Note: the PDK is modified. The flow below ran on IHP SG13G2 with a modified .lib file, in which the cells' delays, pin capacitances and power were randomly rescaled. The results are therefore not those of the original IHP SG13G2. The other PDK files (.lef, .gds, wire RC) are unchanged.

[src/rtl/bus_pkg.sv]
// bus_pkg: shared bus geometry and source index map for the datapath bus.
//   BUS_W        default bus word width
//   NUM_BUS_SRC  default number of bus sources
//   SRC_*        drive_en bit / src_data slot assigned to each datapath source
package bus_pkg;
    localparam int BUS_W       = 32;
    localparam int NUM_BUS_SRC = 24;
    localparam int SRC_R0  = 0,  SRC_R1  = 1,  SRC_R2  = 2,  SRC_R3  = 3;
    localparam int SRC_R4  = 4,  SRC_R5  = 5,  SRC_R6  = 6,  SRC_R7  = 7;
    localparam int SRC_R8  = 8,  SRC_R9  = 9,  SRC_R10 = 10, SRC_R11 = 11;
    localparam int SRC_R12 = 12, SRC_R13 = 13, SRC_R14 = 14, SRC_R15 = 15;
    localparam int SRC_HI  = 16, SRC_LO  = 17, SRC_ZHI = 18, SRC_ZLO   = 19;
    localparam int SRC_PC  = 20, SRC_MDR = 21, SRC_PORT = 22, SRC_CSIGN = 23;
endpackage

[src/rtl/bus_prio_enc.sv]
// bus_prio_enc: combinational priority encoder over the bus drive strobes.
//   i_req   in  N      drive strobes
//   o_idx   out SEL_W  lowest asserted index (0 when none)
//   o_any   out 1      at least one strobe asserted
//   o_multi out 1      more than one strobe asserted
module bus_prio_enc
    import bus_pkg::*;
#(
    parameter int N     = NUM_BUS_SRC,
    parameter int SEL_W = $clog2(N)
) (
    input  logic [N-1:0]     i_req,
    output logic [SEL_W-1:0] o_idx,
    output logic             o_any,
    output logic             o_multi
);
    // Scanning downward lets the lowest set index overwrite the others.
    always_comb begin
        o_idx = '0;
        for (int i = N - 1; i >= 0; i--)
            if (i_req[i]) o_idx = SEL_W'(i);
    end
    assign o_any   = |i_req;
    // Clearing the lowest set bit leaves something only if two or more were set.
    assign o_multi = |(i_req & (i_req - N'(1)));
endmodule

[src/rtl/bus_mux_reg.sv]
// bus_mux_reg: registered priority bus multiplexer with contention detection.
//   i_clock        in  1              rising-edge clock
//   i_clear        in  1              synchronous active-high reset
//   i_src_data     in  NUM_SRC*WIDTH  source i = i_src_data[i*WIDTH +: WIDTH]
//   i_drive_en     in  NUM_SRC        per-source drive strobes
//   i_err_clr      in  1              clears sticky contention flag
//   o_bus_out      out WIDTH          registered bus word
//   o_bus_valid    out 1              bus word loaded from a source this cycle
//   o_src_idx      out SEL_W          source that produced o_bus_out
//   o_contention   out 1              more than one strobe at the last edge
//   o_contention_s out 1              sticky contention flag
//   o_xfer_cnt     out CNT_W          valid transfers since reset (wraps)
module bus_mux_reg
    import bus_pkg::*;
#(
    parameter int WIDTH     = BUS_W,
    parameter int NUM_SRC   = NUM_BUS_SRC,
    parameter int SEL_W     = $clog2(NUM_SRC),
    parameter bit IDLE_ZERO = 1'b0,
    parameter int CNT_W     = 16
) (
    input  logic                     i_clock,
    input  logic                     i_clear,
    input  logic [NUM_SRC*WIDTH-1:0] i_src_data,
    input  logic [NUM_SRC-1:0]       i_drive_en,
    input  logic                     i_err_clr,
    output logic [WIDTH-1:0]         o_bus_out,
    output logic                     o_bus_valid,
    output logic [SEL_W-1:0]         o_src_idx,
    output logic                     o_contention,
    output logic                     o_contention_s,
    output logic [CNT_W-1:0]         o_xfer_cnt
);
    logic [SEL_W-1:0] w_idx;
    logic             w_any;
    logic             w_multi;
    logic [WIDTH-1:0] w_word;
    logic [WIDTH-1:0] r_bus;
    logic             r_valid;
    logic [SEL_W-1:0] r_idx;
    logic             r_cont;
    logic             r_cont_s;
    logic [CNT_W-1:0] r_cnt;

    bus_prio_enc #(.N(NUM_SRC), .SEL_W(SEL_W)) u_enc (
        .i_req   (i_drive_en),
        .o_idx   (w_idx),
        .o_any   (w_any),
        .o_multi (w_multi)
    );

    // Compare-and-select keeps the mux fully defined: no X for any index.
    always_comb begin
        w_word = '0;
        for (int i = 0; i < NUM_SRC; i++)
            if (w_idx == SEL_W'(i)) w_word = i_src_data[i*WIDTH +: WIDTH];
    end

    always_ff @(posedge i_clock) begin
        if (i_clear) begin
            r_bus    <= '0;
            r_valid  <= 1'b0;
            r_idx    <= '0;
            r_cont   <= 1'b0;
            r_cont_s <= 1'b0;
            r_cnt    <= '0;
        end else begin
            r_valid  <= w_any;
            r_cont   <= w_multi;
            // New contention beats a simultaneous clear request.
            r_cont_s <= w_multi | (r_cont_s & ~i_err_clr);
            if (w_any) begin
                r_bus <= w_word;
                r_idx <= w_idx;
                r_cnt <= r_cnt + CNT_W'(1);
            end else if (IDLE_ZERO) begin
                r_bus <= '0;
            end
        end
    end

    assign o_bus_out      = r_bus;
    assign o_bus_valid    = r_valid;
    assign o_src_idx      = r_idx;
    assign o_contention   = r_cont;
    assign o_contention_s = r_cont_s;
    assign o_xfer_cnt     = r_cnt;
endmodule
[config.mk]
export PLATFORM = ihp-sg13g2
export DESIGN_NAME = bus_mux_reg
export DESIGN_NICKNAME = d
export VERILOG_FILES = /design/src/rtl/bus_pkg.sv /design/src/rtl/bus_prio_enc.sv /design/src/rtl/bus_mux_reg.sv
export SDC_FILE = /design/constraint.sdc
export NUM_CORES = 1
export LEC_CHECK = 0
export ABC_CLOCK_PERIOD_IN_PS = 1200
export BUFFER_PORTS_ARGS = -buffer_cell sg13g2_buf_1
export CAP_MARGIN = 15
export CELL_PAD_IN_SITES_DETAIL_PLACEMENT = 0
export CELL_PAD_IN_SITES_GLOBAL_PLACEMENT = 1
export CORE_ASPECT_RATIO = 1.75
export CORE_MARGIN = 20
export CORE_UTILIZATION = 26
export CTS_CLUSTER_SIZE = 7
export DETAILED_ROUTE_END_ITERATION = 8
export GPL_TIMING_DRIVEN = 0
export LIB_FILES = /design/modified/sg13g2_stdcell_typ_1p20V_25C.lib
export PLACE_DENSITY_LB_ADDON = 0.25
export SETUP_SLACK_MARGIN = 0.3
export SYNTH_ARGS = -nofsm -noshare
export SYNTH_HDL_FRONTEND = slang
export SYNTH_SLANG_ARGS = --single-unit
[constraint.sdc]
create_clock -name i_clock -period 1.2 [get_ports i_clock]
set_clock_uncertainty 0.05 [all_clocks]
set_input_delay 0.12 -clock i_clock [delete_from_list [all_inputs] [get_ports i_clock]]
set_output_delay 0.12 -clock i_clock [all_outputs]
set_load 0.005 [all_outputs]
[ihp-sg13g2_excerpts/config.mk]
# Some lines of ihp-sg13g2/config.mk
# A value set with ?= is a default, which the design's own settings replace.
export DONT_USE_CELLS += \
sg13g2_lgcp_1 \
sg13g2_sighold \
sg13g2_slgcp_1 \
sg13g2_dfrbp_2
export IO_PLACER_V ?= Metal2
export IO_PLACER_H ?= Metal3
export CORE_MARGIN ?= 17.5
export PLACE_DENSITY ?= 0.65
export MIN_ROUTING_LAYER    ?= Metal2
export MAX_ROUTING_LAYER    ?= Metal5
[ihp-sg13g2_excerpts/tech.lef]
# Some lines of ihp-sg13g2/lef/sg13g2_tech.lef
LAYER Metal1
  TYPE ROUTING ;
  DIRECTION HORIZONTAL ;
  PITCH 0.42 ;
  WIDTH 0.16 ;
END Metal1
LAYER Metal2
  TYPE ROUTING ;
  DIRECTION VERTICAL ;
  PITCH 0.48 ;
  WIDTH 0.20 ;
END Metal2
LAYER Metal3
  TYPE ROUTING ;
  DIRECTION HORIZONTAL ;
  PITCH 0.42 ;
  WIDTH 0.20 ;
END Metal3
LAYER Metal4
  TYPE ROUTING ;
  DIRECTION VERTICAL ;
  PITCH 0.48 ;
  WIDTH 0.20 ;
END Metal4
LAYER Metal5
  TYPE ROUTING ;
  DIRECTION HORIZONTAL ;
  PITCH 0.42 ;
  WIDTH 0.20 ;
END Metal5
# Some lines of ihp-sg13g2/lef/sg13g2_stdcell.lef
SITE CoreSite
  CLASS CORE ;
  SIZE 0.48 BY 3.78 ;
END CoreSite
[ihp-sg13g2_excerpts/setRC.tcl]
# Some lines of ihp-sg13g2/setRC.tcl
# Resistance in kohm and capacitance in pF, per um of wire. Final timing uses extracted values instead.
set_layer_rc -layer Metal2 -resistance 2.53519E-03 -capacitance 1.69121E-04
set_layer_rc -layer Metal3 -resistance 1.54329E-03 -capacitance 1.82832E-04
set_layer_rc -layer Metal4 -resistance 6.31424E-04 -capacitance 1.66454E-04
set_layer_rc -layer Metal5 -resistance 6.84051E-04 -capacitance 8.57431E-05
set_wire_rc -signal -resistance 2.07259E-03 -capacitance 1.73072E-04
set_wire_rc -clock -resistance 2.48603E-03 -capacitance 1.44812E-04
[ihp-sg13g2_excerpts/modified/cells.lib]
/* modified .lib (not the original values) */
/* Excerpt of the modified library that the flow read. Cells: for some kinds of gate, the type with
   the most instances after synthesis of the first run. Some cells of the worst setup path after
   layout of the first run are included. Some of that path's arcs have their delay table, with only
   the index points near the path's slews and loads. Where several tables fit an arc's edges, the
   slowest sets its delay; tables that set no delay on this path are left out. The other tables are
   samples, cut to their first index points. Everything else is left out. */
/* /design/modified/sg13g2_stdcell_typ_1p20V_25C.lib (modified) */
library (sg13g2_stdcell_typ_1p20V_25C) {
  delay_model : table_lookup;
  capacitive_load_unit (1,pf);
  leakage_power_unit : "1pW";
  time_unit : "1ns";
  voltage_unit : "1V";
  nom_voltage : 1.2;
  power_lut_template (POWER_7x7ds1) {
    variable_1 : input_transition_time;
    variable_2 : total_output_net_capacitance;
  }
  lu_table_template (TIMING_DELAY_7x7ds1) {
    variable_1 : input_net_transition;
    variable_2 : total_output_net_capacitance;
  }
  power_lut_template (passive_POWER_7x1ds1) {
    variable_1 : input_transition_time;
  }
  cell (sg13g2_a21oi_2) {
    area : 14.5152;
    pin (Y) {
      direction : "output";
      function : "!((A1*A2)+B1)";
      timing () {
        related_pin : "B1";
        timing_sense : negative_unate;
        timing_type : combinational;
        when : "(A1 * !A2)";
        cell_rise (TIMING_DELAY_7x7ds1) {
          index_1 ("0.0186, 0.0966");
          index_2 ("0.001, 0.0468");
          values ( \
            "0.0333653, 0.147074", \
            "0.0548251, 0.17632" \
          );
        }
      }
    }
    pin (A1) {
      direction : "input";
      capacitance : 0.004011;
      rise_capacitance : 0.0039731;
      fall_capacitance : 0.00404889;
    }
    pin (A2) {
      direction : "input";
      capacitance : 0.00419539;
      rise_capacitance : 0.00425824;
      fall_capacitance : 0.00413255;
    }
    pin (B1) {
      direction : "input";
      capacitance : 0.00389168;
      rise_capacitance : 0.00398934;
      fall_capacitance : 0.00379401;
    }
  }
  cell (sg13g2_a22oi_1) {
    area : 10.8486;
    cell_leakage_power : 176.359;
    pin (Y) {
      direction : "output";
      function : "!((A1*A2)+(B1*B2))";
      internal_power () {
        related_pin : "B2";
        rise_power (POWER_7x7ds1) {
          index_1 ("0.0186, 0.0966, 0.174");
          index_2 ("0.001, 0.0234, 0.039");
          values ( \
            "0.0027888, 0.00305214, 0.00303943", \
            "0.00250341, 0.00280845, 0.00287356", \
            "0.00255989, 0.00278753, 0.00277834" \
          );
        }
      }
    }
    pin (A1) {
      direction : "input";
      capacitance : 0.00214149;
      rise_capacitance : 0.00212559;
      fall_capacitance : 0.00215739;
    }
    pin (A2) {
      direction : "input";
      capacitance : 0.00213603;
      rise_capacitance : 0.00217147;
      fall_capacitance : 0.00210059;
    }
    pin (B1) {
      direction : "input";
      capacitance : 0.00209613;
      rise_capacitance : 0.00219078;
      fall_capacitance : 0.00200148;
    }
    pin (B2) {
      direction : "input";
      capacitance : 0.00208062;
      rise_capacitance : 0.00212437;
      fall_capacitance : 0.00203688;
    }
  }
  cell (sg13g2_and4_1) {
    area : 14.5152;
    cell_leakage_power : 255.207;
    pin (X) {
      direction : "output";
      function : "(A*B*C*D)";
      timing () {
        related_pin : "A";
        timing_sense : positive_unate;
        timing_type : combinational;
        cell_rise (TIMING_DELAY_7x7ds1) {
          index_1 ("0.0186, 0.0966, 0.174");
          index_2 ("0.001, 0.0234");
          values ( \
            "0.0921642, 0.159286", \
            "0.116527, 0.184205", \
            "0.136424, 0.204845" \
          );
        }
      }
    }
    pin (A) {
      direction : "input";
      capacitance : 0.00227498;
      rise_capacitance : 0.00226214;
      fall_capacitance : 0.00228781;
    }
    pin (B) {
      direction : "input";
      capacitance : 0.00239596;
      rise_capacitance : 0.00242905;
      fall_capacitance : 0.00236286;
    }
    pin (C) {
      direction : "input";
      capacitance : 0.00239154;
      rise_capacitance : 0.00243357;
      fall_capacitance : 0.00234951;
    }
    pin (D) {
      direction : "input";
      capacitance : 0.00239918;
      rise_capacitance : 0.00245028;
      fall_capacitance : 0.00234808;
    }
  }
  cell (sg13g2_buf_1) {
    area : 7.2576;
    cell_leakage_power : 223.944;
    pin (X) {
      direction : "output";
      function : "A";
    }
    pin (A) {
      direction : "input";
      capacitance : 0.00192388;
      rise_capacitance : 0.00194882;
      fall_capacitance : 0.00189894;
    }
  }
  cell (sg13g2_buf_16) {
    area : 45.36;
    pin (X) {
      direction : "output";
      function : "A";
      timing () {
        related_pin : "A";
        timing_sense : positive_unate;
        timing_type : combinational;
        cell_rise (TIMING_DELAY_7x7ds1) {
          index_1 ("0.0186, 0.0966");
          index_2 ("0.001, 0.3744");
          values ( \
            "0.0352608, 0.0818635", \
            "0.0589743, 0.106329" \
          );
        }
        cell_fall (TIMING_DELAY_7x7ds1) {
          index_1 ("0.0186, 0.0966");
          index_2 ("0.001, 0.3744");
          values ( \
            "0.0397674, 0.0816228", \
            "0.0630989, 0.105769" \
          );
        }
      }
    }
    pin (A) {
      direction : "input";
      capacitance : 0.0144924;
      rise_capacitance : 0.0147354;
      fall_capacitance : 0.0142494;
    }
  }
  cell (sg13g2_dfrbpq_1) {
    area : 48.9888;
    cell_leakage_power : 587.093;
    pin (Q) {
      direction : "output";
      function : "IQ";
      timing () {
        related_pin : "CLK";
        timing_sense : non_unate;
        timing_type : rising_edge;
        cell_rise (TIMING_DELAY_7x7ds1) {
          index_1 ("0.0186, 0.0966");
          index_2 ("0.001, 0.0234, 0.039");
          values ( \
            "0.109418, 0.155089, 0.18541", \
            "0.135718, 0.181791, 0.212194" \
          );
        }
      }
    }
    pin (CLK) {
      direction : "input";
      capacitance : 0.00282507;
      rise_capacitance : 0.00302874;
      fall_capacitance : 0.00258746;
      internal_power () {
        rise_power (passive_POWER_7x1ds1) {
          index_1 ("0.0186, 0.0966, 0.174");
          values ( \
            "0.00916884, 0.00884821, 0.00887013" \
          );
        }
      }
    }
    pin (D) {
      direction : "input";
      capacitance : 0.00144801;
      rise_capacitance : 0.00143772;
      fall_capacitance : 0.00145831;
    }
    pin (RESET_B) {
      direction : "input";
      capacitance : 0.00518839;
      rise_capacitance : 0.00519852;
      fall_capacitance : 0.00517995;
    }
    ff (IQ,IQN) {
      clear : "RESET_B'";
      clocked_on : "CLK";
      next_state : "D";
    }
  }
  cell (sg13g2_inv_1) {
    area : 5.4432;
    cell_leakage_power : 101.435;
    pin (Y) {
      direction : "output";
      function : "!(A)";
      timing () {
        related_pin : "A";
        timing_sense : negative_unate;
        timing_type : combinational;
        cell_rise (TIMING_DELAY_7x7ds1) {
          index_1 ("0.0186, 0.0966");
          index_2 ("0.001, 0.0234, 0.039");
          values ( \
            "0.0178913, 0.0738603, 0.111479", \
            "0.0346551, 0.11082, 0.149938" \
          );
        }
      }
    }
    pin (A) {
      direction : "input";
      capacitance : 0.00243733;
      rise_capacitance : 0.00248132;
      fall_capacitance : 0.00239335;
    }
  }
  cell (sg13g2_mux2_1) {
    area : 18.144;
    cell_leakage_power : 312.851;
    pin (X) {
      direction : "output";
      function : "(!S*A0)+(S*A1)";
      timing () {
        related_pin : "A0";
        timing_sense : positive_unate;
        timing_type : combinational;
        cell_rise (TIMING_DELAY_7x7ds1) {
          index_1 ("0.0186, 0.0966, 0.174");
          index_2 ("0.001, 0.0234");
          values ( \
            "0.0832059, 0.157582", \
            "0.120608, 0.195335", \
            "0.14606, 0.221728" \
          );
        }
      }
    }
    pin (A0) {
      direction : "input";
      capacitance : 0.00272494;
      rise_capacitance : 0.00276655;
      fall_capacitance : 0.00268332;
    }
    pin (A1) {
      direction : "input";
      capacitance : 0.00282692;
      rise_capacitance : 0.00286836;
      fall_capacitance : 0.00278547;
    }
    pin (S) {
      direction : "input";
      capacitance : 0.0049493;
      rise_capacitance : 0.00499466;
      fall_capacitance : 0.00490395;
    }
  }
  cell (sg13g2_nand2_1) {
    area : 7.2576;
    cell_leakage_power : 90.9951;
    pin (Y) {
      direction : "output";
      function : "!(A*B)";
      internal_power () {
        related_pin : "B";
        rise_power (POWER_7x7ds1) {
          index_1 ("0.0186, 0.0966, 0.174");
          index_2 ("0.001, 0.0234");
          values ( \
            "0.00193733, 0.00208386", \
            "0.00178582, 0.00194866", \
            "0.00190137, 0.00188742" \
          );
        }
      }
    }
    pin (A) {
      direction : "input";
      capacitance : 0.00268391;
      rise_capacitance : 0.00272271;
      fall_capacitance : 0.00264512;
    }
    pin (B) {
      direction : "input";
      capacitance : 0.00276965;
      rise_capacitance : 0.00287931;
      fall_capacitance : 0.00265999;
    }
  }
  cell (sg13g2_nand3_1) {
    area : 9.072;
    pin (Y) {
      direction : "output";
      function : "!(A*B*C)";
      timing () {
        related_pin : "A";
        timing_sense : negative_unate;
        timing_type : combinational;
        cell_fall (TIMING_DELAY_7x7ds1) {
          index_1 ("0.0186, 0.0966, 0.174");
          index_2 ("0.001, 0.0234");
          values ( \
            "0.0298721, 0.122565", \
            "0.047206, 0.147615", \
            "0.0582306, 0.171584" \
          );
        }
      }
    }
    pin (A) {
      direction : "input";
      capacitance : 0.00267819;
      rise_capacitance : 0.00271164;
      fall_capacitance : 0.00264473;
    }
    pin (B) {
      direction : "input";
      capacitance : 0.00279883;
      rise_capacitance : 0.00289687;
      fall_capacitance : 0.00270079;
    }
    pin (C) {
      direction : "input";
      capacitance : 0.00277063;
      rise_capacitance : 0.00288323;
      fall_capacitance : 0.00265802;
    }
  }
  cell (sg13g2_nor2_1) {
    area : 7.2576;
    cell_leakage_power : 85.4112;
    pin (Y) {
      direction : "output";
      function : "!(A+B)";
    }
    pin (A) {
      direction : "input";
      capacitance : 0.00234132;
      rise_capacitance : 0.00231938;
      fall_capacitance : 0.00236327;
    }
    pin (B) {
      direction : "input";
      capacitance : 0.00224768;
      rise_capacitance : 0.00230443;
      fall_capacitance : 0.00219091;
    }
  }
  cell (sg13g2_nor2_2) {
    area : 10.8864;
    pin (Y) {
      direction : "output";
      function : "!(A+B)";
      timing () {
        related_pin : "B";
        timing_sense : negative_unate;
        timing_type : combinational;
        cell_rise (TIMING_DELAY_7x7ds1) {
          index_1 ("0.0186, 0.0966");
          index_2 ("0.001, 0.0234");
          values ( \
            "0.0354094, 0.113222", \
            "0.0588068, 0.151896" \
          );
        }
      }
    }
    pin (A) {
      direction : "input";
      capacitance : 0.00446856;
      rise_capacitance : 0.00443335;
      fall_capacitance : 0.00450376;
    }
    pin (B) {
      direction : "input";
      capacitance : 0.00431533;
      rise_capacitance : 0.00442836;
      fall_capacitance : 0.00420228;
    }
  }
  cell (sg13g2_o21ai_1) {
    area : 9.072;
    cell_leakage_power : 255.813;
    pin (Y) {
      direction : "output";
      function : "!((A1+A2)*B1)";
      timing () {
        related_pin : "A2";
        timing_sense : negative_unate;
        timing_type : combinational;
        cell_rise (TIMING_DELAY_7x7ds1) {
          index_1 ("0.0186, 0.0966");
          index_2 ("0.0234, 0.039, 0.0648");
          values ( \
            "0.181746, 0.271938, 0.420931", \
            "0.211673, 0.302161, 0.451253" \
          );
        }
      }
    }
    pin (A1) {
      direction : "input";
      capacitance : 0.00229265;
      rise_capacitance : 0.00235564;
      fall_capacitance : 0.00222967;
    }
    pin (A2) {
      direction : "input";
      capacitance : 0.00227161;
      rise_capacitance : 0.00239873;
      fall_capacitance : 0.00214449;
    }
    pin (B1) {
      direction : "input";
      capacitance : 0.00218255;
      rise_capacitance : 0.00224374;
      fall_capacitance : 0.00212136;
    }
  }
  cell (sg13g2_or2_1) {
    area : 9.072;
    cell_leakage_power : 217.152;
    pin (X) {
      direction : "output";
      function : "(A+B)";
    }
    pin (A) {
      direction : "input";
      capacitance : 0.00199969;
      rise_capacitance : 0.00199203;
      fall_capacitance : 0.00200733;
    }
    pin (B) {
      direction : "input";
      capacitance : 0.00186067;
      rise_capacitance : 0.00190266;
      fall_capacitance : 0.00181867;
    }
  }
  cell (sg13g2_or4_1) {
    area : 14.5152;
    pin (X) {
      direction : "output";
      function : "(A+B+C+D)";
      timing () {
        related_pin : "C";
        timing_sense : positive_unate;
        timing_type : combinational;
        cell_fall (TIMING_DELAY_7x7ds1) {
          index_1 ("0.0186, 0.0966, 0.174");
          index_2 ("0.001, 0.0234");
          values ( \
            "0.177875, 0.270578", \
            "0.205296, 0.298683", \
            "0.228157, 0.322458" \
          );
        }
      }
    }
    pin (A) {
      direction : "input";
      capacitance : 0.00209616;
      rise_capacitance : 0.00210683;
      fall_capacitance : 0.00208549;
    }
    pin (B) {
      direction : "input";
      capacitance : 0.00202269;
      rise_capacitance : 0.00205112;
      fall_capacitance : 0.00199427;
    }
    pin (C) {
      direction : "input";
      capacitance : 0.00199616;
      rise_capacitance : 0.00203745;
      fall_capacitance : 0.00195487;
    }
    pin (D) {
      direction : "input";
      capacitance : 0.00192965;
      rise_capacitance : 0.00201412;
      fall_capacitance : 0.00184519;
    }
  }
  cell (sg13g2_tiehi) {
    area : 7.2576;
    cell_leakage_power : 85.9378;
    pin (L_HI) {
      direction : "output";
      function : "1";
    }
  }
  cell (sg13g2_xor2_1) {
    area : 14.5152;
    cell_leakage_power : 256.896;
    pin (X) {
      direction : "output";
      function : "(A^B)";
      timing () {
        related_pin : "A";
        timing_sense : non_unate;
        timing_type : combinational;
        cell_rise (TIMING_DELAY_7x7ds1) {
          index_1 ("0.0186, 0.0966");
          index_2 ("0.001, 0.0234, 0.039");
          values ( \
            "0.0563772, 0.18304, 0.269792", \
            "0.083846, 0.214816, 0.30185" \
          );
        }
      }
    }
    pin (A) {
      direction : "input";
      capacitance : 0.00511329;
      rise_capacitance : 0.00517415;
      fall_capacitance : 0.00505242;
    }
    pin (B) {
      direction : "input";
      capacitance : 0.00457069;
      rise_capacitance : 0.00464293;
      fall_capacitance : 0.00449846;
    }
  }
}
Results with the modified .lib:
-- The excerpt's cells in the synthesized netlist of the first run
- instances and area (library cell ; count ; area (um^2)):
    a22oi_1 ; 214 ; 2321.6
    nand2_1 ; 157 ; 1139.4
    nand3_1 ; 107 ; 970.7
    o21ai_1 ; 83 ; 753.0
    buf_1 ; 75 ; 544.3
    and4_1 ; 60 ; 870.9
    dfrbpq_1 ; 56 ; 2743.4
    nor2_1 ; 56 ; 406.4
    inv_1 ; 42 ; 228.6
    or2_1 ; 21 ; 190.5
    mux2_1 ; 9 ; 163.3
    or4_1 ; 9 ; 130.6
    xor2_1 ; 9 ; 130.6
    nor2_2 ; 6 ; 65.3
    a21oi_2 ; 4 ; 58.1
    tiehi ; 1 ; 7.3
    types not in the excerpt (19) ; 439 ; 5083.9
    all cells ; 1348 ; 15808.0

-- Cell delays on the worst setup path of the routed design of the first run
Loads are pin plus wire capacitance. Wire resistance can move a delay away from a plain table lookup.
- path type: input port to flip-flop
- input arrival: 0.1200 ns
- arc by arc (library cell ; arc ; edges ; input wire delay (ns) ; input transition (ns) ; fanout ; load (pF) ; arc delay (ns)):
    buf_16 ; A to X ; fall to fall ; 0.0004 ; 0.0008 ; 2 ; 0.0274 ; 0.0373
    buf_16 ; A to X ; fall to fall ; 0.0008 ; 0.0129 ; 6 ; 0.0263 ; 0.0408
    or4_1 ; C to X ; fall to fall ; 0.0003 ; 0.0130 ; 2 ; 0.0103 ; 0.2142
    buf_4 ; A to X ; fall to fall ; 0.0001 ; 0.0682 ; 2 ; 0.0236 ; 0.0641
    buf_16 ; A to X ; fall to fall ; 0.0005 ; 0.0209 ; 5 ; 0.0338 ; 0.0439
    nor2_2 ; B to Y ; fall to rise ; 0.0013 ; 0.0140 ; 2 ; 0.0105 ; 0.0667
    buf_2 ; A to X ; rise to rise ; 0.0001 ; 0.0667 ; 2 ; 0.0160 ; 0.0643
    nand3_1 ; A to Y ; rise to fall ; 0.0003 ; 0.0278 ; 1 ; 0.0080 ; 0.0613
    buf_8 ; A to X ; fall to fall ; 0.0000 ; 0.0597 ; 3 ; 0.0168 ; 0.0555
    a21oi_2 ; B1 to Y ; fall to rise ; 0.0003 ; 0.0146 ; 1 ; 0.0093 ; 0.0528
    buf_8 ; A to X ; rise to rise ; 0.0001 ; 0.0513 ; 2 ; 0.0256 ; 0.0511
    buf_16 ; A to X ; rise to rise ; 0.0006 ; 0.0171 ; 2 ; 0.0278 ; 0.0380
    buf_16 ; A to X ; rise to rise ; 0.0007 ; 0.0130 ; 2 ; 0.0148 ; 0.0353
    a22oi_1 ; B2 to Y ; rise to fall ; 0.0002 ; 0.0110 ; 1 ; 0.0034 ; 0.0350
    o21ai_1 ; A2 to Y ; fall to rise ; 0.0000 ; 0.0375 ; 1 ; 0.0584 ; 0.3886
    a221oi_1 ; C1 to Y ; rise to fall ; 0.0051 ; 0.4953 ; 1 ; 0.0172 ; 0.1725
    a21oi_1 ; A2 to Y ; fall to rise ; 0.0004 ; 0.1393 ; 1 ; 0.0019 ; 0.0817
- arrival time: 1.6346 ns
- data required time: 1.1658 ns
- path slack: -0.4688 ns

Results with the modified .lib:
==> qor.json, run 1 <==
{
  "cts": {
    "clock_sinks": 56,
    "cts-htree-levels": 3,
    "cts_root_buf": "buf_16",
    "clock_path_buffers": 2,
    "cts.reportedPaths.clkPinSlew_ns": 0.02,
    "cts-buffers-inserted": 9,
    "worstSkewPairLatency_ns": 0.11,
    "cts_tree": "built"
  },
  "route": {
    "routed_wl_microns": 141000,
    "route.antenna.remaining_nets": 0,
    "drt-pass1-iter-count": 5,
    "vias_per_cell": 7.01,
    "wl_metal4_microns": 16700,
    "num_vias": 18011,
    "metal3RoutedLength_microns": 66700,
    "route.detailed.wl_per_inst_microns": 54.9,
    "wl_metal2_microns": 57100,
    "drc_errors": 0,
    "drt-initial-drc-count": 2196
  },
  "floorplanning": {
    "io_pins": 851,
    "starting_density": 0.264,
    "design.die.area_sq_um": 82900,
    "die_height_microns": 366,
    "die_w_microns": 226,
    "rows": 85,
    "n_tap_cell": 0,
    "design.core.area_sq_um": 59800
  },
  "logic_synthesis": {
    "combinational_family_with_the_most_area_after_synthesis": "simple AND/OR/NAND/NOR gates",
    "ys_ff_latch": 56,
    "postSynthCellCount": 1348,
    "synth.area.mux_share": 0.0103,
    "synth-simple-area-share": 0.356,
    "post_syn_area_sq_um": 15800,
    "mean_cell_area_of_the_mapped_netlist_sq_um": 11.7,
    "synth_cell_type_count": 35,
    "yosys.area_share.xor_xnor": 0.0138,
    "synth.yosys.warnings": 1,
    "compound_gate_portion_of_the_synthesized_area": 0.335,
    "synth_sequential_area_ratio": 0.174
  },
  "grt": {
    "globalRoute.totalOverflow": 0,
    "grt_antenna_before_repair": 2,
    "grt_max_degree": 9,
    "grt_first_pass_wirelength_microns": 178000,
    "grt_pass1_vias": 16747,
    "global_route.usage.total": 0.216
  },
  "outcome": {
    "outcome": "finished with violations",
    "failed_checks": "negative setup slack"
  },
  "placement": {
    "numPortBuffers": 830,
    "gp_congestion": 0.686,
    "dp_hpwl_microns": 121000,
    "pre_cts_ws_ns": -1.16
  },
  "critical_path": {
    "timing.rr.end": "o_xfer_cnt[15]$_SDFFE_PP0P_",
    "crit_end": "o_bus_out[18]$_SDFFE_PP0P_",
    "worstPathRequired_ns": 1.17,
    "reg2reg_depth": 8,
    "worst-r2r-setup-slack_ns": 0.26,
    "r2r-start": "o_xfer_cnt[1]$_SDFFE_PP0P_",
    "timing.critical_path.to_type": "flop",
    "critical_path_class": "in2reg",
    "startpoint_type_of_the_worst_setup_path": "input port",
    "worstPathArrival_ns": 1.63,
    "path_max_fanout": 6,
    "crit_start": "i_drive_en[1]"
  },
  "cells_and_area": {
    "finish.net_count": 3367,
    "final_common_cell": "buf_1",
    "final_core_util": 0.505,
    "num_antenna_cells": 0,
    "most-common-layout-cells": "buf_1, a22oi_1, nand2_1",
    "post_route_cells_drive_above_1_share": 0.186,
    "layout-area-overhead-vs-synth_pct": 91.0
  },
  "sta": {
    "final_min_period_over_clock_period": 1.39,
    "hold_violations": 0,
    "slew_headroom": 0.694,
    "report.final.setup_viol": 41,
    "fin_worst_hold_slack_ns": 0.121,
    "setup_slack_ns": -0.469,
    "fmaxAchievable_ghz": 0.599,
    "timing_max_transition_violations_final": 0,
    "worst_slew_pin_slew_ns": 0.767,
    "finalCriticalPeriod_ns": 1.67,
    "max_fanout_violation_count": 0,
    "rsz0062_at_grt": "true"
  },
  "pwr": {
    "power.leakage_nw": 3240,
    "power_per_cell_area_nw_per_um2": 195,
    "peakVddDrop_mv": 10.4
  },
  "run": {
    "cap_viol_max_count": 0
  },
  "worst_hold_path": {
    "hold_class": "in2reg"
  }
}
==> per-stage QoR <==
stage                     total power, mW  setup TNS [ns]  area, sq um  instances
after floorplan                      2.81           -1.09        16600       1403
after global placement               3.81          -20.62        22700       2233
after detailed placement             3.89          -33.36        23500       2346
after CTS                            5.69           -8.73        28300       2494
after global routing                 6.09          -13.13        30200       2570
final                                5.88          -11.46        30200       2570
==> cells by family (layout without fill, tap and decap cells) <==
logic type	count (synthesis)	after routing
compound gates	476	476
xor+xnor	15	15
buf+inv	208	1375
flops	56	56
mux	9	9
other cells	1	56
simple gates	583	583
==> final cells by class <==
| class | instances | area (sq um) |
|---|---|---|
| Fill cell | 3801 | 29600 |
| Multi-Input combinational cell | 1083 | 11900 |
| Clock buffer | 9 | 408 |
| Timing Repair Buffer | 1158 | 11400 |
| Tie cell | 56 | 406 |
| Inverter | 42 | 229 |
| Sequential cell | 56 | 2740 |
| Buffer | 166 | 3130 |
==> worst min path at each step <==
stage | to | startpoint | cells past startpoint | slack, ns
final | o_contention$_SDFF_PP0_ | i_clear | 2 | 0.12
after global routing | o_contention$_SDFF_PP0_ | i_clear | 2 | 0.09
after CTS | o_contention$_SDFF_PP0_ | i_clear | 2 | 0.08
after detailed placement | o_src_idx[1]$_SDFFE_PP0P_ | o_src_idx[1]$_SDFFE_PP0P_ | 2 | 0.15
after global placement | o_src_idx[1]$_SDFFE_PP0P_ | o_src_idx[1]$_SDFFE_PP0P_ | 2 | 0.15
after floorplan | o_src_idx[1]$_SDFFE_PP0P_ | o_src_idx[1]$_SDFFE_PP0P_ | 2 | 0.14
==> worst max-delay path: stages <==
cell      delay, ns
buf_16         0.04
buf_16         0.04
or4_1          0.21
buf_4          0.06
buf_16         0.04
nor2_2         0.07
buf_2          0.06
nand3_1        0.06
buf_8          0.06
a21oi_2        0.05
buf_8          0.05
buf_16         0.04
buf_16         0.04
a22oi_1        0.04
o21ai_1        0.39
a221oi_1       0.17
a21oi_1        0.08
==> power breakdown <==
group / switching [mW] / internal, mW
logic: 1.13 / 0.983
clock network: 0.591 / 0.930
registers: 0.0380 / 2.21
total: 1.76 / 4.12
==> cells in the mapped netlist <==
cell type,n,share of area
nor2_1,56,0.026
inv_1,42,0.014
or4_1,9,0.0083
nor4_2,8,0.011
nor2_2,6,0.0041
o21ai_1,83,0.048
or3_1,2,0.0016
nor4_1,15,0.010
or2_1,21,0.012
buf_2,64,0.037
nand3_1,107,0.061
and3_1,24,0.019
buf_4,26,0.024
and2_1,39,0.022
nor3_2,3,0.0031
a21oi_2,4,0.0037
mux2_1,9,0.010
nand3b_1,11,0.0088
buf_1,75,0.034
xnor2_1,6,0.0055
nand4_1,30,0.021
dfrbpq_1,56,0.17
tiehi,1,0.00046
nand2_1,157,0.072
a21o_1,28,0.022
nor3_1,21,0.012
a221oi_1,86,0.079
a21oi_1,61,0.035
nand2_2,2,0.0014
buf_8,1,0.0015
and4_1,60,0.055
xor2_1,9,0.0083
nand2b_1,8,0.0046
a22oi_1,214,0.15
nor2b_1,4,0.0023
==> layer usage <==
layer | global-route usage | vias to the layer above | share of wire
Metal1 | - | 7619 | -
Metal2 | 0.484 | 8840 | 0.40
Metal3 | 0.359 | 1493 | 0.47
Metal4 | 0.0353 | 59 | 0.12
Metal5 | 0.000753 | - | 0.0043
==> flip-flops by register name (all words and copies together), names as in the netlist <==
register        flops
o_src_idx           5
o_xfer_cnt         16
o_bus_valid         1
o_contention_s      1
o_bus_out          32
o_contention        1
==> what timing repair did <==
action                     CTS  global route
setup endpoints to repair   56            56
setup buffers              139            76
gates cloned                 0             0
hold buffers                 0             0
pin swaps                  147           126
gates resized for setup    515           147
Note: power is estimated with default switching activity, not from simulation.
==> run 2, diff against run 1 <==
--- a/config.mk
+++ b/config.mk
@@ -6,18 +6,17 @@
 export NUM_CORES = 1
 export LEC_CHECK = 0
 export ABC_CLOCK_PERIOD_IN_PS = 1200
-export BUFFER_PORTS_ARGS = -buffer_cell sg13g2_buf_1
 export CAP_MARGIN = 15
 export CELL_PAD_IN_SITES_DETAIL_PLACEMENT = 0
 export CELL_PAD_IN_SITES_GLOBAL_PLACEMENT = 1
-export CORE_ASPECT_RATIO = 1.75
-export CORE_MARGIN = 20
-export CORE_UTILIZATION = 26
+export CORE_AREA = 20 20 273 276
 export CTS_CLUSTER_SIZE = 7
 export DETAILED_ROUTE_END_ITERATION = 8
+export DIE_AREA = 0 0 293 296
+export DONT_BUFFER_PORTS = 1
 export GPL_TIMING_DRIVEN = 0
 export LIB_FILES = /design/modified/sg13g2_stdcell_typ_1p20V_25C.lib
-export PLACE_DENSITY_LB_ADDON = 0.25
+export PLACE_DENSITY_LB_ADDON = 0.08
 export SETUP_SLACK_MARGIN = 0.3
 export SYNTH_ARGS = -nofsm -noshare
 export SYNTH_HDL_FRONTEND = slang
Results with the modified .lib:
==> run 2 against run 1 <==
The run still ends with negative setup slack unresolved. Combinational power shrank 32%. Non-clock buffer count shrank 834. Final cell count shrank 32%. Design area shrank 23%. Routed wire length grew 0.83%. Count of clock-buffer cells in the layout is the same. Setup slack gained 0.054 ns. Sequential share of layout area grew 2.7 points. Largest power group unchanged. First-iteration DRC count shrank 21%. Die area grew 4.6%. Hold slack lost 0.027 ns.
==> qor.json, run 2 (synthesis gave the netlist of run 1 again) <==
{
  "route": {
    "route.detailed.wl_per_inst_microns": 81.9,
    "metal3RoutedLength_microns": 70300,
    "wl_metal2_microns": 60000,
    "drt-initial-drc-count": 1729,
    "num_vias": 14401,
    "wl_metal4_microns": 10200,
    "drc_errors": 0,
    "routed_wl_microns": 142000,
    "vias_per_cell": 8.30,
    "drt-pass1-iter-count": 5,
    "route.antenna.remaining_nets": 0
  },
  "critical_path": {
    "path_cells": "buf_16, buf_16, buf_2, buf_8, nor4_2, buf_2, buf_1, nor4_2, buf_2, buf_8, buf_8, buf_4, buf_8, buf_8, nand2_1, nand3_1, a22oi_1, and4_2, a21oi_2",
    "startpoint_type_of_the_worst_setup_path": "input port",
    "critical_path.most_common_cell": "buf_8",
    "crit_path_top_delay_cell": "a22oi_1",
    "kind_of_cell_adding_the_most_delay_to_the_critical_path": "buffers and inverters",
    "cp_slowest_stage_delay_ns": 0.27,
    "critical_path_class": "in2reg",
    "cp_num_buf_inv": 12,
    "worstPathRequired_ns": 1.18,
    "worstPathArrival_ns": 1.60,
    "path_max_fanout": 8,
    "timing.critical_path.to_type": "flop"
  },
  "worst_hold_path": {
    "hold_class": "in2reg"
  },
  "placement": {
    "numPortBuffers": 0,
    "dp_hpwl_microns": 124000,
    "gp_congestion": 0.734,
    "place_area_sq_um": 17500,
    "pre_cts_ws_ns": -1.12
  },
  "cells_and_area": {
    "final_common_cell": "a22oi_1",
    "post_route_cells_drive_above_1_share": 0.276,
    "final_instance_area_sq_um": 23300,
    "final.fill_count": 4401,
    "final_core_util": 0.364,
    "finish.net_count": 2533,
    "largest_register_ffs": 32,
    "most-common-layout-cells": "a22oi_1, buf_1, nand2_1",
    "layout-area-overhead-vs-synth_pct": 47.3,
    "num_antenna_cells": 0
  },
  "sta": {
    "final_min_period_over_clock_period": 1.35,
    "report.final.setup_viol": 48,
    "hold_violations": 0,
    "slew_headroom": 0.846,
    "rsz0062_at_grt": "true",
    "worst_slew_pin_slew_ns": 0.385,
    "setup_slack_ns": -0.414,
    "finalCriticalPeriod_ns": 1.61,
    "fin_worst_hold_slack_ns": 0.0938,
    "timing_max_transition_violations_final": 0,
    "fmaxAchievable_ghz": 0.619,
    "max_fanout_violation_count": 0
  },
  "cts": {
    "worstSkewPairLatency_ns": 0.11,
    "cts-buffers-inserted": 9,
    "clock_sinks": 56,
    "clock_path_buffers": 2,
    "cts_tree": "built",
    "cts-htree-levels": 3,
    "cts.reportedPaths.clkPinSlew_ns": 0.02,
    "cts_root_buf": "buf_8"
  },
  "floorplanning": {
    "starting_density": 0.247,
    "n_tap_cell": 0,
    "die_height_microns": 296,
    "design.die.area_sq_um": 86700,
    "design.core.area_sq_um": 63900,
    "die_w_microns": 293,
    "rows": 67,
    "io_pins": 851
  },
  "grt": {
    "globalRoute.totalOverflow": 0,
    "gr-usage-metal3": 0.367,
    "grt_busiest_layer": "Metal2",
    "grt_use_metal4": 0.0170,
    "grt_pass1_vias": 13919,
    "grt_antenna_before_repair": 0,
    "global_route.usage.metal2": 0.438,
    "grt_max_degree": 9,
    "global_route.usage.total": 0.206,
    "grt_first_pass_wirelength_microns": 175000
  },
  "pwr": {
    "post-layout-total-power_mw": 4.72,
    "peakVddDrop_mv": 4.99,
    "power_per_cell_area_nw_per_um2": 203,
    "power.leakage_nw": 4080
  },
  "outcome": {
    "outcome": "finished with violations",
    "failed_checks": "negative setup slack"
  },
  "run": {
    "cap_viol_max_count": 0
  }
}
run 2: per-stage QoR:
stage	setup TNS, ns	std cells
floorplan	-1.09	1403
global placement	-23.32	1403
detailed placement	-34.38	1516
CTS	-10.08	1677
global route	-14.58	1736
finish	-12.46	1736
run 2: area by class of cell:
type,instances,area [sq um],area share
Tie cell,56,406,0.0174
Buffer,166,2840,0.122
Multi-Input combinational cell,1083,11900,0.510
Clock buffer,9,212,0.00911
Inverter,42,229,0.00981
Sequential cell,56,2740,0.118
Timing Repair Buffer,324,4990,0.214
run 2: worst paths after layout:
kind / startpoint / to / slack, ns / cells past startpoint
max: i_drive_en[13] / o_bus_out[29]$_SDFFE_PP0P_ / -0.41 / 19
min: i_err_clr / o_contention_s$_SDFF_PP0_ / 0.09 / 2
max reg2reg: o_xfer_cnt[0]$_SDFFE_PP0P_ / o_xfer_cnt[11]$_SDFFE_PP0P_ / 0.23 / 8
min reg2reg: o_src_idx[1]$_SDFFE_PP0P_ / o_src_idx[1]$_SDFFE_PP0P_ / 0.17 / 2
run 2: metal layers:
layer | share of wire | vias to the layer above
Metal1 | - | 5946
Metal2 | 0.42 | 7328
Metal3 | 0.49 | 1043
Metal4 | 0.072 | 84
Metal5 | 0.012 | -
run 2: where the power goes:
group	switching [mW]	total (mW)	internal (mW)
sequential	0.0889	2.30	2.21
combinational	0.827	1.43	0.601
clock	0.521	0.998	0.474
run 2: worst reg2reg max path, delay by kind of cell, from the launching register on:
family                 cells  stage delay (ns)
AO/OA/AOI/OAI              1             0.08
XOR/XNOR                   1             0.10
buffers and inverters      1             0.08
flip-flops                 1             0.15
AND/OR/NAND/NOR            5             0.42
run 2: what timing repair did:
action / CTS / global route
hold buffers: 0 / 0
setup buffers: 152 / 59
cloned: 0 / 0
setup endpoints to repair: 56 / 56
pin swaps: 200 / 121
resized for setup: 515 / 101
==> run 3, diff against run 2 <==
--- a/config.mk
+++ b/config.mk
@@ -7,14 +7,14 @@
 export LEC_CHECK = 0
 export ABC_CLOCK_PERIOD_IN_PS = 1200
 export CAP_MARGIN = 15
-export CELL_PAD_IN_SITES_DETAIL_PLACEMENT = 0
+export CELL_PAD_IN_SITES_DETAIL_PLACEMENT = 1
 export CELL_PAD_IN_SITES_GLOBAL_PLACEMENT = 1
 export CORE_AREA = 20 20 273 276
 export CTS_CLUSTER_SIZE = 7
 export DETAILED_ROUTE_END_ITERATION = 8
 export DIE_AREA = 0 0 293 296
 export DONT_BUFFER_PORTS = 1
-export GPL_TIMING_DRIVEN = 0
+export GPL_TIMING_DRIVEN = 1
 export LIB_FILES = /design/modified/sg13g2_stdcell_typ_1p20V_25C.lib
 export PLACE_DENSITY_LB_ADDON = 0.08
 export SETUP_SLACK_MARGIN = 0.3
Results with the modified .lib:
==> run 3 against run 2 <==
The flow still finishes with violations (negative setup slack). Final cell count grew 9.7%. Count of clock-buffer cells in the layout stayed put. First-iteration DRC count shrank 25%. Hold slack lost 0.088 ns. Clock power is 5% higher. Register-to-register slack worse by 0.05 ns. Die area unchanged. Critical path type unchanged.
==> qor.json, run 3 (synthesis gave the netlist of run 1 again) <==
{
  "outcome": {
    "outcome": "finished with violations",
    "failed_checks": "negative setup slack"
  },
  "cells_and_area": {
    "layout-area-overhead-vs-synth_pct": 40.0,
    "final.fill_count": 4964,
    "regArea_sq_um": 2740,
    "multi_input_area_sq_um": 11900,
    "num_antenna_cells": 0,
    "finish.net_count": 2701,
    "final_common_cell": "buf_1",
    "post_route_cells_drive_above_1_share": 0.259,
    "most-common-layout-cells": "buf_1, buf_2, a22oi_1",
    "largest_register_ffs": 32
  },
  "sta": {
    "timing_max_transition_violations_final": 0,
    "final_min_period_over_clock_period": 1.19,
    "finalCriticalPeriod_ns": 1.43,
    "hold_violations": 0,
    "setup_slack_ns": -0.227,
    "max_fanout_violation_count": 0,
    "rsz0062_at_grt": "true",
    "slew_headroom": 0.888,
    "report.final.setup_viol": 39,
    "fmaxAchievable_ghz": 0.701,
    "fin_worst_hold_slack_ns": 0.00590,
    "worst_slew_pin_slew_ns": 0.280
  },
  "grt": {
    "grt_max_degree": 26,
    "grt_antenna_before_repair": 0,
    "global_route.usage.total": 0.179,
    "grt_first_pass_wirelength_microns": 157000,
    "grt_pass1_vias": 14242,
    "globalRoute.totalOverflow": 0
  },
  "run": {
    "cap_viol_max_count": 0
  },
  "cts": {
    "worstSkewPairLatency_ns": 0.11,
    "clock_path_buffers": 2,
    "cts-buffers-inserted": 9,
    "cts.reportedPaths.clkPinSlew_ns": 0.02,
    "cts-htree-levels": 3,
    "clock_sinks": 56,
    "cts_root_buf": "buf_8",
    "cts_tree": "built"
  },
  "placement": {
    "dp_hpwl_microns": 111000,
    "pre_cts_ws_ns": -0.604,
    "numPortBuffers": 0,
    "gp_congestion": 0.753
  },
  "route": {
    "routed_wl_microns": 125000,
    "route.detailed.wl_per_inst_microns": 65.5,
    "drt-pass1-iter-count": 5,
    "num_vias": 14112,
    "route.antenna.remaining_nets": 0,
    "vias_per_cell": 7.41,
    "drt-initial-drc-count": 1290,
    "drc_errors": 0
  },
  "floorplanning": {
    "rows": 67,
    "design.die.area_sq_um": 86700,
    "io_pins": 851,
    "design.core.area_sq_um": 63900,
    "n_tap_cell": 0,
    "die_w_microns": 293,
    "die_height_microns": 296,
    "starting_density": 0.247
  },
  "critical_path": {
    "startpoint_type_of_the_worst_setup_path": "input port",
    "timing.critical_path.to_type": "flop",
    "critical_path_class": "in2reg",
    "worstPathArrival_ns": 1.41,
    "reg2reg_depth": 9,
    "path_max_fanout": 25,
    "worstPathRequired_ns": 1.18
  },
  "pwr": {
    "power_per_cell_area_nw_per_um2": 207,
    "power.leakage_nw": 3840,
    "peakVddDrop_mv": 7.96
  },
  "worst_hold_path": {
    "hold_class": "in2reg",
    "worstHoldPathCells": 1
  }
}
[run 3: stage by stage]
stage	total power, mW	utilization	cells	TNS (ns)	cell area (sq um)
floorplan	2.81	-	1403	-1.09	16600
global placement	3.28	0.294	1737	-15.25	18800
detailed placement	3.30	0.294	1737	-16.05	18800
CTS	4.49	0.331	1846	-4.66	21100
global route	4.75	0.346	1904	-7.84	22100
finish	4.58	0.346	1904	-5.40	22100
[run 3: layout make-up]
| type | count | area share |
|---|---|---|
| clock buffers | 9 | 0.00959 |
| flip-flops and latches | 56 | 0.124 |
| repair buffers | 658 | 0.300 |
| multi-input cells | 1083 | 0.538 |
| tie cells | 56 | 0.0184 |
| inverters | 42 | 0.0103 |
[run 3: critical path: stages]
cell      delay (ns)
or4_1           0.21
buf_2           0.06
buf_1           0.05
buf_2           0.05
nor4_2          0.18
buf_4           0.11
buf_1           0.05
and2_1          0.06
a221oi_1        0.03
a221oi_1        0.17
buf_2           0.07
a221oi_1        0.05
buf_2           0.08
and4_1          0.07
a21oi_2         0.04
[run 3: final timing paths]
kind | start | end | slack (ns)
min reg2reg | o_src_idx[1]$_SDFFE_PP0P_ | o_src_idx[1]$_SDFFE_PP0P_ | 0.18
min | i_clear | o_bus_valid$_SDFF_PP0_ | 0.006
max reg2reg | o_xfer_cnt[0]$_SDFFE_PP0P_ | o_xfer_cnt[11]$_SDFFE_PP0P_ | 0.18
max | i_drive_en[0] | o_bus_out[31]$_SDFFE_PP0P_ | -0.23
[run 3: power breakdown]
part	total (mW)	internal, mW	switching (mW)
Combinational	1.23	0.527	0.699
Clock	1.05	0.475	0.576
Sequential	2.30	2.21	0.0972
[run 3: metal layers]
metal | wire length (microns) | global-route usage | part of all wire | vias up
Metal5 | 879 | 0.00342 | 0.0071 | -
Metal4 | 7380 | 0.0129 | 0.059 | 43
Metal3 | 60600 | 0.313 | 0.49 | 688
Metal2 | 55700 | 0.395 | 0.45 | 7118
Metal1 | - | - | - | 6263
[run 3: what timing repair did]
item | 4_1_cts | 5_1_grt
endpoints found under the hold margin | 5 | 1
hold buffers | 2 | 1
endpoints found under the setup margin | 55 | 56
setup buffers | 98 | 57
pin swaps | 138 | 118
resized for setup | 227 | 96
